$ cat src/rtl/audio_pkg.sv
// audio_pkg: shared audio widths and ADSR state encodings
package audio_pkg;

    localparam int AUDIO_BITDEPTH = 14;
    localparam int AUDIO_ENVBITS  = 8;

    typedef enum logic [2:0] {
        IDLE    = 3'd0,
        ATTACK  = 3'd1,
        DECAY   = 3'd2,
        SUSTAIN = 3'd3,
        RELEASE = 3'd4
    } adsr_state_t;

endpackage

$ cat src/rtl/adsr_amp.sv
// adsr_amp: registered signed sample times unsigned gain, truncated toward -inf
module adsr_amp
    import audio_pkg::*;
#(
    parameter int BITDEPTH = AUDIO_BITDEPTH,
    parameter int ENVBITS  = AUDIO_ENVBITS
) (
    input  logic                       clk,
    input  logic                       rst,
    input  logic signed [BITDEPTH-1:0] smp,
    input  logic        [ENVBITS-1:0]  vol,
    output logic signed [BITDEPTH-1:0] out
);

    logic signed [BITDEPTH+ENVBITS-1:0] prod;

    assign prod = smp * $signed({1'b0, vol});

    // gain below unity means the shifted product always fits the sample width
    always_ff @(posedge clk)
        out <= rst ? '0 : BITDEPTH'(prod >>> ENVBITS);

endmodule

$ cat src/rtl/adsr.sv
// adsr: ADSR envelope generator driving a registered signed amplifier
module adsr
    import audio_pkg::*;
#(
    parameter int BITDEPTH = AUDIO_BITDEPTH,
    parameter int ENVBITS  = AUDIO_ENVBITS,
    parameter int FRACBITS = 8,
    parameter int RATEBITS = 8
) (
    input  logic                       sample_clock,
    input  logic                       reset,
    input  logic signed [BITDEPTH-1:0] in,
    input  logic                       gate,
    input  logic        [RATEBITS-1:0] attack,
    input  logic        [RATEBITS-1:0] decay,
    input  logic        [ENVBITS-1:0]  sustain,
    input  logic        [RATEBITS-1:0] release_rate,
    output logic signed [BITDEPTH-1:0] out,
    output logic        [ENVBITS-1:0]  volume,
    output logic        [2:0]          state,
    output logic                       active
);

    localparam int LW = ENVBITS + FRACBITS;
    localparam logic [LW:0] LMAX = {1'b0, {LW{1'b1}}};

    adsr_state_t         st_q, st_n;
    logic [LW-1:0]       lvl_q, lvl_n, dn;
    logic [LW:0]         lvl_x, sus_x, step, up, dn_lim;
    logic [RATEBITS-1:0] rate;
    logic                gate_d, rise, fall;

    assign rise   = gate & ~gate_d;
    assign fall   = ~gate & gate_d;
    assign rate   = st_q == ATTACK ? attack : st_q == DECAY ? decay : release_rate;
    assign step   = (LW+1)'(rate) + (LW+1)'(1);
    assign lvl_x  = {1'b0, lvl_q};
    assign sus_x  = {1'b0, sustain, {FRACBITS{1'b0}}};
    assign up     = lvl_x + step;
    assign dn_lim = sus_x + step;
    assign dn     = lvl_q - step[LW-1:0];

    // edges only move the state; the level advances on non-edge cycles, saturating at both ends
    always_comb begin
        st_n  = st_q;
        lvl_n = lvl_q;
        if (rise)
            st_n = ATTACK;
        else if (fall)
            st_n = st_q inside {ATTACK, DECAY, SUSTAIN} ? RELEASE : st_q;
        else
            case (st_q)
                IDLE:    lvl_n = '0;
                ATTACK:  begin
                    st_n  = up > LMAX ? DECAY : ATTACK;
                    lvl_n = up > LMAX ? LMAX[LW-1:0] : up[LW-1:0];
                end
                DECAY:   begin
                    st_n  = lvl_x <= dn_lim ? SUSTAIN : DECAY;
                    lvl_n = lvl_x <= dn_lim ? sus_x[LW-1:0] : dn;
                end
                SUSTAIN: lvl_n = sus_x[LW-1:0];
                RELEASE: begin
                    st_n  = lvl_x <= step ? IDLE : RELEASE;
                    lvl_n = lvl_x <= step ? '0 : dn;
                end
                default: begin
                    st_n  = IDLE;
                    lvl_n = '0;
                end
            endcase
    end

    // state, level and gate history registers
    always_ff @(posedge sample_clock) begin
        if (reset) begin
            st_q   <= IDLE;
            lvl_q  <= '0;
            gate_d <= 1'b0;
        end else begin
            st_q   <= st_n;
            lvl_q  <= lvl_n;
            gate_d <= gate;
        end
    end

    assign volume = lvl_q[LW-1 -: ENVBITS];
    assign state  = st_q;
    assign active = st_q != IDLE;

    adsr_amp #(.BITDEPTH(BITDEPTH), .ENVBITS(ENVBITS)) u_amp (
        .clk (sample_clock),
        .rst (reset),
        .smp (in),
        .vol (volume),
        .out (out)
    );

endmodule

$ cat config.mk
export PLATFORM = asap7
export DESIGN_NAME = adsr
export DESIGN_NICKNAME = d
export VERILOG_FILES = /design/src/rtl/audio_pkg.sv /design/src/rtl/adsr_amp.sv /design/src/rtl/adsr.sv
export SDC_FILE = /design/constraint.sdc
export NUM_CORES = 1
export LEC_CHECK = 0
export BUFFER_PORTS_ARGS = -buffer_cell BUFx2_ASAP7_75t_R
export CORE_ASPECT_RATIO = 0.5
export CORE_MARGIN = 1.2
export CORE_UTILIZATION = 43
export CORNER = BC
export CTS_BUF_LIST = BUFx8_ASAP7_75t_R
export DETAILED_ROUTE_END_ITERATION = 12
export GPL_TIMING_DRIVEN = 0
export HOLD_SLACK_MARGIN = 15.0
export PLACE_DENSITY_LB_ADDON = 0.1
export REMOVE_ABC_BUFFERS = 1
export SLEW_MARGIN = 20
export SYNTH_ARGS = -nofsm -noshare
export SYNTH_HDL_FRONTEND = slang
export SYNTH_SLANG_ARGS = --single-unit
$ cat constraint.sdc
# times in ps, capacitances in fF
create_clock -name sample_clock -period 600 [get_ports sample_clock]
set_clock_uncertainty 15 [all_clocks]
set_input_delay 120 -clock sample_clock [delete_from_list [all_inputs] [get_ports sample_clock]]
set_output_delay 120 -clock sample_clock [all_outputs]
set_load 1 [all_outputs]
==> qor.txt, run 1 <==
Via count -> 9417
Fin crit period -> 588 ps
Global-route wire length before repair -> 4480 um
Final slew viol count -> 0
RSZ-0062 raised after global routing -> no
Reg2Reg Depth -> 20
H-tree Lvls -> 2
Hold Buf Count CTS -> 0
Remaining DRCs -> 0
M4 WL -> 191 um
Share of layout cells above drive strength 1 -> 0.472
M2 wire length -> 1150 um
Placed Cells -> 1170
CP arrival -> 606 ps
Leakage power -> 94.0 nW
CP max FO -> 27
Later-pin clock latency in the skew report -> 40 ps
Final WL -> 2830 um
Register area share after synthesis -> 0.0807
Root buf cell -> BUFx8
Crit path max-delay family -> compound AO/OA/AOI/OAI gates
Ys async rst share -> 0
Post-layout instance count excluding filler cells -> 1193
Row cnt -> 43
Vias in the first global route -> 8675
Gate Count Post-Synth -> 1087
GRT Util Overall -> 0.0907
Setup WS post-layout -> 12.3 ps
Critical Path Max Stage Delay -> 81 ps
ANT nets after route -> 0
Final setup vio count -> 0
Worst min path class -> register to register
Commonest non-fill, non-tap cell in the layout -> INVx1
Clock Pin Slew Worst Setup and Hold Paths -> 15 ps
Power per cell area -> 6740 mW/mm^2
Synthesis-to-layout area growth -> 3.74%
Top FF cell, synth -> DFFHQNx1
Die area -> 377 sq um
Reg-to-reg endpoint -> lvl_q[9]
Final hold viol count -> 0
Crit. Startpoint -> state[0]
Critical Path RT -> 618 ps
Worst slack at placement -> -136 ps
Status -> finished, final reports clean
# IOs -> 75
CTS tree -> built
Kind of end point of the critical path -> register
Bufs and invs on worst path -> 4
Rel. slew slack -> 0.437
Net count, final -> 1239
Largest net degree at the start of global routing -> 32
Worst setup SP type -> register
FF-to-FF Start -> state[0]
I/O Buffers -> 74
Ys Warns -> 1
Cts bufs inserted -> 5
Max_cap viols -> 0
DPL Wire Length -> 2130 um
Setup crit end -> lvl_q[9]
Yosys cell types -> 47
DRT Pass-1 Iters -> 4
Mapped Avg Cell Area -> 0.113 sq um
Period utilisation layout -> 0.979
Die width -> 26.3 um
Longest Clk Path Bufs -> 2
Core outline area -> 276 sq um
Critical path, cell by cell -> INVx2 -> OA211x2 -> AO31x2 -> AND2x4 -> XNOR2x2 -> INVx1 -> FAx1 -> INVx1 -> FAx1 -> INVx1 -> AND3x1 -> AND4x1 -> OR4x1 -> AOI22x1 -> OR5x1 -> AO211x2 -> OAI21x1 -> AO21x1 -> AO211x2 -> OA211x2
Setup TNS -> 0 ps
Clk sink count -> 34
R2r setup slk -> 12 ps
Ant. Diodes -> 0
Die Ht -> 14.4 um
Kind of critical path -> register to register
Area of the mapped netlist -> 123 sq um
Via density -> 7.89
CP max-delay cell -> DFFHQNx2
Maximum VDD drop -> 1.71 mV
Placer Congestion -> 0.575
DR iter-0 viols -> 282
F_max -> 1700 MHz
Commonest cells after routing, fill and taps aside -> INVx1 (175), AND2x2 (127), FAx1 (84)
Initial Util -> 0.444
Number of synthesized register bits -> 34
Critical Path Most Common Cell -> INVx1
WL/cell -> 2.37 um
Stages on the worst setup path -> 20
Worst Max-Slew Pin Slew -> 180 ps
Total grt overflow -> 0
M3 wire len -> 1410 um
-- worst register-to-register path, stage delays in order, from the launching register on --
cell and delay, ps:
DFFHQNx2 81, INVx2 41, OA211x2 25, AO31x2 22, AND2x4 22, XNOR2x2 34
INVx1 13, FAx1 18, INVx1 14, FAx1 24, INVx1 22, AND3x1 22
AND4x1 22, OR4x1 15, AOI22x1 11, OR5x1 45, AO211x2 29, OAI21x1 41
AO21x1 28, AO211x2 19, OA211x2 19
-- registers in the layout (all words and copies together) (netlist names) --
signal     cells
gate_d         1
lvl_q         16
state          3
u_amp.out     14
-- worst min path at each step --
stage | end | cells past startpoint | start | slack (ps)
final | state[2] | 2 | gate_d | 47
after detailed placement | state[2] | 2 | gate_d | 47
after floorplan | state[2] | 2 | gate_d | 42
after global placement | state[2] | 2 | gate_d | 47
after global routing | state[2] | 2 | gate_d | 49
after CTS | state[2] | 2 | gate_d | 49
-- cell type report --
type                    instances  area [sq um]
multi-input cells             789          98.3
repair buffers                 89          6.85
well taps                      86          2.51
fillers                      1483           149
clock inverters                 3         0.248
flip-flops and latches         34          10.1
clock buffers                   5         0.875
inverters                     187          8.57
-- timing repair --
action / in CTS / in global routing
setup buffers: 3 / 12
pin swaps: 1 / 9
gates cloned: 0 / 0
gates resized for setup: 20 / 6
setup endpoints to repair: 30 / 14
-- kinds of logic after synthesis --
group / share of synthesized area
AOI/OAI and AO/OA: 0.250
xor gates and xnor gates: 0.114
adders and majority gates: 0.167
buffers and inverters: 0.119
DFF: 0.0807
and+or+nand+nor: 0.268
-- per-stage QoR --
stage	hold WS (ps)	instance area (sq um)	utilization	power (mW)
2_1_floorplan	42.4	117	-	0.691
3_3_place_gp	46.7	124	0.450	0.771
3_5_place_dp	47.2	124	0.450	0.775
4_1_cts	49.3	126	0.456	0.858
5_1_grt	49.3	127	0.461	0.895
6_report	47.2	127	0.461	0.859
-- routing by layer --
metal  vias to the layer above  share of wire  track usage
M1                        3466              -            -
M2                        5371           0.40        0.216
M3                         497           0.50        0.187
M4                          81          0.067       0.0148
M5                           2          0.029       0.0203
M6                           0              0            0
M7                           -              0            0
-- cells in the mapped netlist (11+ instances only) --
cell | count | area share
OA211x2 | 24 | 0.023
OR2x2 | 33 | 0.024
OAI21x1 | 12 | 0.011
AND4x1 | 20 | 0.017
XOR2x2 | 22 | 0.029
AO221x1 | 11 | 0.013
AND3x1 | 34 | 0.024
OAI22x1 | 15 | 0.018
OA22x2 | 11 | 0.013
MAJx2 | 26 | 0.028
NOR2x1 | 18 | 0.013
FAx1 | 84 | 0.14
BUFx2 | 67 | 0.040
AND2x2 | 128 | 0.091
DFFHQNx1 | 34 | 0.081
OA21x2 | 53 | 0.044
OR3x1 | 30 | 0.021
AOI21x1 | 14 | 0.013
AO21x1 | 47 | 0.033
XNOR2x2 | 65 | 0.085
AO31x2 | 12 | 0.023
OR4x1 | 21 | 0.017
INVx1 | 183 | 0.065
NAND2x1 | 41 | 0.029
-- report_power, final --
part	internal, mW	switching (mW)	total, mW
clock network	0.0409	0.0425	0.0834
logic	0.324	0.307	0.631
registers	0.123	0.0215	0.144
Power figures use the tool's default switching activity.
==> run 2: changes to the inputs <==
--- a/config.mk
+++ b/config.mk
@@ -5,7 +5,7 @@
 export SDC_FILE = /design/constraint.sdc
 export NUM_CORES = 1
 export LEC_CHECK = 0
-export BUFFER_PORTS_ARGS = -buffer_cell BUFx2_ASAP7_75t_R
+export BUFFER_PORTS_ARGS = -buffer_cell BUFx4_ASAP7_75t_R
 export CORE_ASPECT_RATIO = 0.5
 export CORE_MARGIN = 1.2
 export CORE_UTILIZATION = 43
==> qor.txt, run 2 (same netlist as run 1, synthesis figures left out) <==
Setup TNS -> 0 ps (unchanged)
Later-pin clock latency in the skew report -> 39 ps (about the same)
Kind of critical path -> register to register
Largest register by flop count -> lvl_q
H-tree Lvls -> 2 (unchanged)
CP arrival -> 608 ps (+2 ps)
CP max FO -> 20 (-26%)
Max FFs per register -> 16 (unchanged)
Status -> finished, final reports clean
RSZ-0062 raised after global routing -> no
Crit. Startpoint -> state[2]
Worst slack at placement -> -136 ps (-0.104 ps)
Net count, final -> 1241 (+0.16%)
Maximum VDD drop -> 1.81 mV (+5.9%)
Flop pwr share -> 0.164 (-0.004)
R2r setup slk -> 9 ps (-3 ps)
Critical Path RT -> 617 ps (about the same)
DPL Wire Length -> 2150 um (+0.75%)
Worst setup SP type -> register
Period utilisation layout -> 0.985 (+0.00583)
Vias in the first global route -> 8706 (+0.36%)
Rel. slew slack -> 0.407 (-0.0306)
Kind of end point of the critical path -> register
ANT nets after route -> 0 (unchanged)
Core outline area -> 276 sq um (unchanged)
Global-route wire length before repair -> 4490 um (+0.11%)
Cts bufs inserted -> 5 (unchanged)
Fin crit period -> 591 ps (+3.50 ps)
Design area -> 130 sq um (+1.8%)
Root buf cell -> BUFx8
Int Power -> 0.512 mW (+4.9%)
Row cnt -> 43 (unchanged)
WHS -> 47.9 ps (+0.792 ps)
F_max -> 1690 MHz (-0.59%)
Via density -> 7.91 (+0.18%)
Ant. Diodes -> 0 (unchanged)
Final WL -> 2860 um (+1.1%)
WL/cell -> 2.40 um (+1.0%)
Die width -> 26.3 um (unchanged)
Commonest cells after routing, fill and taps aside -> INVx1 (175), AND2x2 (128), FAx1 (84)
Sw Ratio -> 0.418 (-0.0141)
Longest Clk Path Bufs -> 2 (unchanged)
FF-to-FF Start -> state[2]
Die area -> 377 sq um (unchanged)
Combinational power share -> 0.741 (+0.006)
Commonest non-fill, non-tap cell in the layout -> INVx1
DRT Pass-1 Iters -> 4 (unchanged)
Placer Congestion -> 0.576 (+0.16%)
Reg2Reg Depth -> 20 (unchanged)
Clock group share of total power -> 0.095 (-0.002)
Final setup vio count -> 0 (unchanged)
Die Ht -> 14.4 um (unchanged)
Synthesis-to-layout area growth -> 5.57%
Max_cap viols -> 0 (unchanged)
DR iter-0 viols -> 250 (-11%)
Setup crit end -> lvl_q[9]
Leakage power -> 96.4 nW (+2.6%)
Final hold viol count -> 0 (unchanged)
Worst min path class -> register to register
GRT Util Overall -> 0.0907 (about the same)
Via count -> 9442 (+0.27%)
Setup WS post-layout -> 8.84 ps (-3.50 ps)
Total grt overflow -> 0 (unchanged)
Clock Pin Slew Worst Setup and Hold Paths -> 12 ps (-2 ps)
Remaining DRCs -> 0 (unchanged)
Worst Max-Slew Pin Slew -> 190 ps (+9.81 ps)
CTS tree -> built
Final slew viol count -> 0 (unchanged)
Reg-to-reg endpoint -> lvl_q[9]
# IOs -> 75 (unchanged)
Share of layout cells above drive strength 1 -> 0.474 (+0.00138)
Initial Util -> 0.444 (unchanged)
Power per cell area -> 6780 mW/mm^2 (+0.61%)
Psw -> 0.368 mW (-0.94%)
I/O Buffers -> 74 (unchanged)
Dpl cell area -> 127 sq um (+1.7%)
Clk sink count -> 34 (unchanged)
Hold Buf Count CTS -> 0 (unchanged)
Largest net degree at the start of global routing -> 32 (unchanged)
==> run 2: cell types whose count changed in the layout (fill, tap and decap cells not counted), sizes merged <==
cell	change
BUF	+3
INV	-2
==> run 2: area by class of cell <==
cell class / count / area [sq um]
flip-flops and latches: 34 / 10.1
repair buffers: 91 / 9.10
multi-input cells: 789 / 98.3
clock inverters: 1 / 0.0729
clock buffers: 6 / 1.05
fillers: 1519 / 147
well taps: 86 / 2.51
inverters: 187 / 8.59
==> run 2: how the worst min path moves through the flow <==
stage               cells past startpoint  startpoint  slack [ps]        to
floorplan                               2      gate_d          42  state[2]
global placement                        2      gate_d          46  state[2]
detailed placement                      2      gate_d          48  state[2]
CTS                                     2      gate_d          50  state[2]
global route                            2      gate_d          51  state[2]
finish                                  2      gate_d          48  state[2]
==> run 2: timing repair <==
action / in CTS / in global routing
resized for setup: 21 / 6
endpoints found under the setup margin: 30 / 14
pin swaps: 1 / 9
setup buffers: 5 / 12
==> run 2: power by group through the flow <==
stage / combinational [mW] / sequential (mW) / clock [mW]
after detailed placement: 0.643 / 0.148 / 0
after floorplan: 0.546 / 0.145 / 0
final: 0.652 / 0.144 / 0.0836
after global routing: 0.680 / 0.145 / 0.0889
after CTS: 0.648 / 0.144 / 0.0855
after global placement: 0.640 / 0.148 / 0
==> run 2: worst max-delay path, cell delays in order, from the launching register on <==
cell,delay [ps]
DFFHQNx3,77
NAND2x2,36
OA211x2,27
AO31x2,23
AND2x4,22
XNOR2x2,32
INVx1,13
FAx1,18
INVx1,14
FAx1,23
INVx1,21
AND3x1,21
AND4x1,22
OR4x1,15
AOI22x1,10
OR5x1,46
AO211x2,28
OAI21x1,40
AO21x1,24
AO211x2,19
OA211x2,19
==> run 2: metal layers <==
metal	up-vias	share of wire	wire length, um	track usage
M1	3467	-	-	-
M2	5373	0.41	1170	0.217
M3	521	0.49	1390	0.181
M4	79	0.072	207	0.0197
M5	2	0.031	90	0.0213
M6	0	0	0	0
M7	-	0	0	0
==> run 2: metrics by stage <==
stage,cells,power [mW],util
6_report,1194,0.879,0.469
3_3_place_gp,1170,0.787,0.458
4_1_cts,1182,0.877,0.465
2_1_floorplan,1010,0.691,-
5_1_grt,1194,0.914,0.469
3_5_place_dp,1170,0.791,0.458
==> run 3: changes to the inputs <==
--- a/config.mk
+++ b/config.mk
@@ -14,7 +14,6 @@
 export DETAILED_ROUTE_END_ITERATION = 12
 export GPL_TIMING_DRIVEN = 0
 export HOLD_SLACK_MARGIN = 15.0
-export PLACE_DENSITY_LB_ADDON = 0.1
 export REMOVE_ABC_BUFFERS = 1
 export SLEW_MARGIN = 20
 export SYNTH_ARGS = -nofsm -noshare
==> qor.txt, run 3 (same netlist as run 1, synthesis figures left out) <==
CP max-delay cell -> DFFHQNx2
CTS tree -> built
WHS Endpoint -> state[2]
Synthesis-to-layout area growth -> 5.22%
Ant. Diodes -> 0 (unchanged)
Clock Pin Slew Worst Setup and Hold Paths -> 12 ps (about the same)
DR iter-0 viols -> 214 (-14%)
Max_cap viols -> 0 (unchanged)
Status -> finished, final reports clean
Final WL -> 2770 um (-3.1%)
H-tree Lvls -> 2 (unchanged)
Min-delay src -> gate_d
FF-to-FF Start -> state[2]
Via density -> 7.89 (-0.16%)
# IOs -> 75 (unchanged)
Int Power -> 0.509 mW (-0.52%)
Sw Ratio -> 0.419 (+0.00145)
Die Ht -> 14.4 um (unchanged)
Initial Util -> 0.444 (unchanged)
Critical Path RT -> 617 ps (about the same)
Kind of end point of the critical path -> register
Leakage power -> 95.8 nW (-0.69%)
Final slew viol count -> 0 (unchanged)
Via count -> 9395 (-0.50%)
Commonest cells after routing, fill and taps aside -> INVx1 (175), AND2x2 (128), FAx1 (84)
Power per cell area -> 6780 mW/mm^2 (about the same)
Cts bufs inserted -> 5 (unchanged)
Row cnt -> 43 (unchanged)
M4 WL -> 227 um (+9.7%)
DRT Pass-1 Iters -> 4 (unchanged)
Final setup vio count -> 0 (unchanged)
Placed Cells -> 1170 (unchanged)
Worst Max-Slew Pin Slew -> 186 ps (-3.49 ps)
RSZ-0062 raised after global routing -> yes
Rel. slew slack -> 0.418 (+0.0109)
Root buf cell -> BUFx8
Kind of critical path -> register to register
Period utilisation layout -> 0.972 (-0.0129)
Post-layout instance count excluding filler cells -> 1190 (-0.34%)
Clk sink count -> 34 (unchanged)
Share of layout cells above drive strength 1 -> 0.472 (-0.00191)
Clock group share of total power -> 0.098 (+0.003)
Total grt overflow -> 0 (unchanged)
CP max FO -> 20 (unchanged)
Flop pwr share -> 0.165 (about the same)
Combinational power share -> 0.737 (-0.004)
Fin crit period -> 583 ps (-7.72 ps)
# fillers -> 1469 (-3.3%)
M3 wire len -> 1420 um (+1.9%)
Critical Path Most Common Cell -> INVx1
Vias in the first global route -> 8780 (+0.85%)
GRT Util Overall -> 0.0886 (-0.00210)
Die area -> 377 sq um (unchanged)
Final hold viol count -> 0 (unchanged)
Commonest non-fill, non-tap cell in the layout -> INVx1
R2r setup slk -> 17 ps (+8 ps)
Remaining DRCs -> 0 (unchanged)
DPL Wire Length -> 2090 um (-2.5%)
Max FFs per register -> 16 (unchanged)
Global-route wire length before repair -> 4420 um (-1.4%)
Crit path max-delay family -> compound AO/OA/AOI/OAI gates
Bufs and invs on worst path -> 3 (unchanged)
Placer Congestion -> 0.571 (-0.82%)
Fin util -> 0.467 (-0.00153)
M2 wire length -> 1040 um (-11%)
WL/cell -> 2.33 um (-2.8%)
Largest register by flop count -> lvl_q
Net count, final -> 1236 (-0.40%)
CP arrival -> 600 ps (-8 ps)
Critical Path Max Stage Delay -> 77 ps (about the same)
Hold Buf Count CTS -> 0 (unchanged)
ANT nets after route -> 0 (unchanged)
Reg2Reg Depth -> 20 (unchanged)
Largest net degree at the start of global routing -> 32 (unchanged)
I/O Buffers -> 74 (unchanged)
Critical path, cell by cell -> NAND2x2 -> OA211x2 -> AO31x2 -> AND2x4 -> XNOR2x2 -> INVx1 -> FAx1 -> INVx1 -> FAx1 -> INVx1 -> AND3x1 -> AND4x1 -> OR4x1 -> AOI22x1 -> OR5x1 -> AO211x2 -> OAI21x1 -> AO21x1 -> AO211x2 -> OA211x2
Later-pin clock latency in the skew report -> 39 ps (about the same)
Core outline area -> 276 sq um (unchanged)
Hold path cells -> 2 (unchanged)
Register area -> 10.1 sq um (-0.43%)
Worst setup SP type -> register
Worst min path class -> register to register
Longest Clk Path Bufs -> 2 (unchanged)
Psw -> 0.368 mW (about the same)
F_max -> 1710 MHz (+1.3%)
Reg-to-reg endpoint -> lvl_q[9]
Maximum VDD drop -> 1.81 mV (about the same)
Area of the multi-input gates -> 98.3 sq um (unchanged)
Die width -> 26.3 um (unchanged)
-- run 3: changes by cell type in the layout (fill, tap and decap cells not counted), sizes merged --
cell and change:
BUF -5, INV +1
-- run 3: what timing repair did --
| item | in CTS | in global routing |
|---|---|---|
| endpoints found under the setup margin | 29 | 7 |
| gates resized for setup | 20 | 3 |
| pin swaps | 1 | 4 |
| setup buffers | 2 | 10 |
-- run 3: area by class of cell --
type,instances,share of cell area
clock buffers,6,0.00812
clock inverters,2,0.00113
inverters,187,0.0663
multi-input cells,789,0.760
flip-flops and latches,34,0.0778
well taps,86,0.0194
repair buffers,86,0.0670
-- run 3: worst max path at each step --
stage	startpoint	endpoint	slack, ps	cells past startpoint
after floorplan	state[0]	lvl_q[15]	-37	17
after global placement	state[2]	lvl_q[15]	-123	17
after detailed placement	state[2]	lvl_q[15]	-126	17
after CTS	lvl_q[10]	u_amp.out[10]	0.6	21
after global routing	in[5]	u_amp.out[10]	-3	21
final	state[2]	lvl_q[9]	17	20
-- run 3: worst min-delay path, delay by kind of cell, from the launching register on --
kind | cells | cell delay (ps)
compound gates | 1 | 9
flops | 1 | 55
simple gates | 1 | 12
-- run 3: power groups by stage --
stage	combinational (mW)	sequential [mW]	clock, mW
3_3_place_gp	0.637	0.148	0
6_report	0.646	0.145	0.0858
5_1_grt	0.674	0.146	0.0911
3_5_place_dp	0.642	0.148	0
2_1_floorplan	0.546	0.145	0
4_1_cts	0.642	0.146	0.0874
-- run 3: metrics by stage --
step                      total power, mW  setup TNS [ps]  hold slack [ps]  instance area [sq um]  setup WS, ps
after floorplan                     0.691            -357             42.4                    117         -37.1
after global placement              0.785           -2231             47.4                    127          -123
after detailed placement            0.790           -2287             48.4                    127          -126
after CTS                           0.876               0             50.5                    128         0.584
after global routing                0.911           -2.68             53.8                    129         -2.68
final                               0.877               0             51.4                    129          16.6
-- run 3: metal layers --
metal / vias to the layer above / GRT usage / share of wire
M7: - / 0 / 0
M6: 0 / 0 / 0
M5: 2 / 0.0195 / 0.031
M4: 102 / 0.0163 / 0.082
M3: 559 / 0.188 / 0.51
M2: 5273 / 0.203 / 0.38
M1: 3459 / - / -
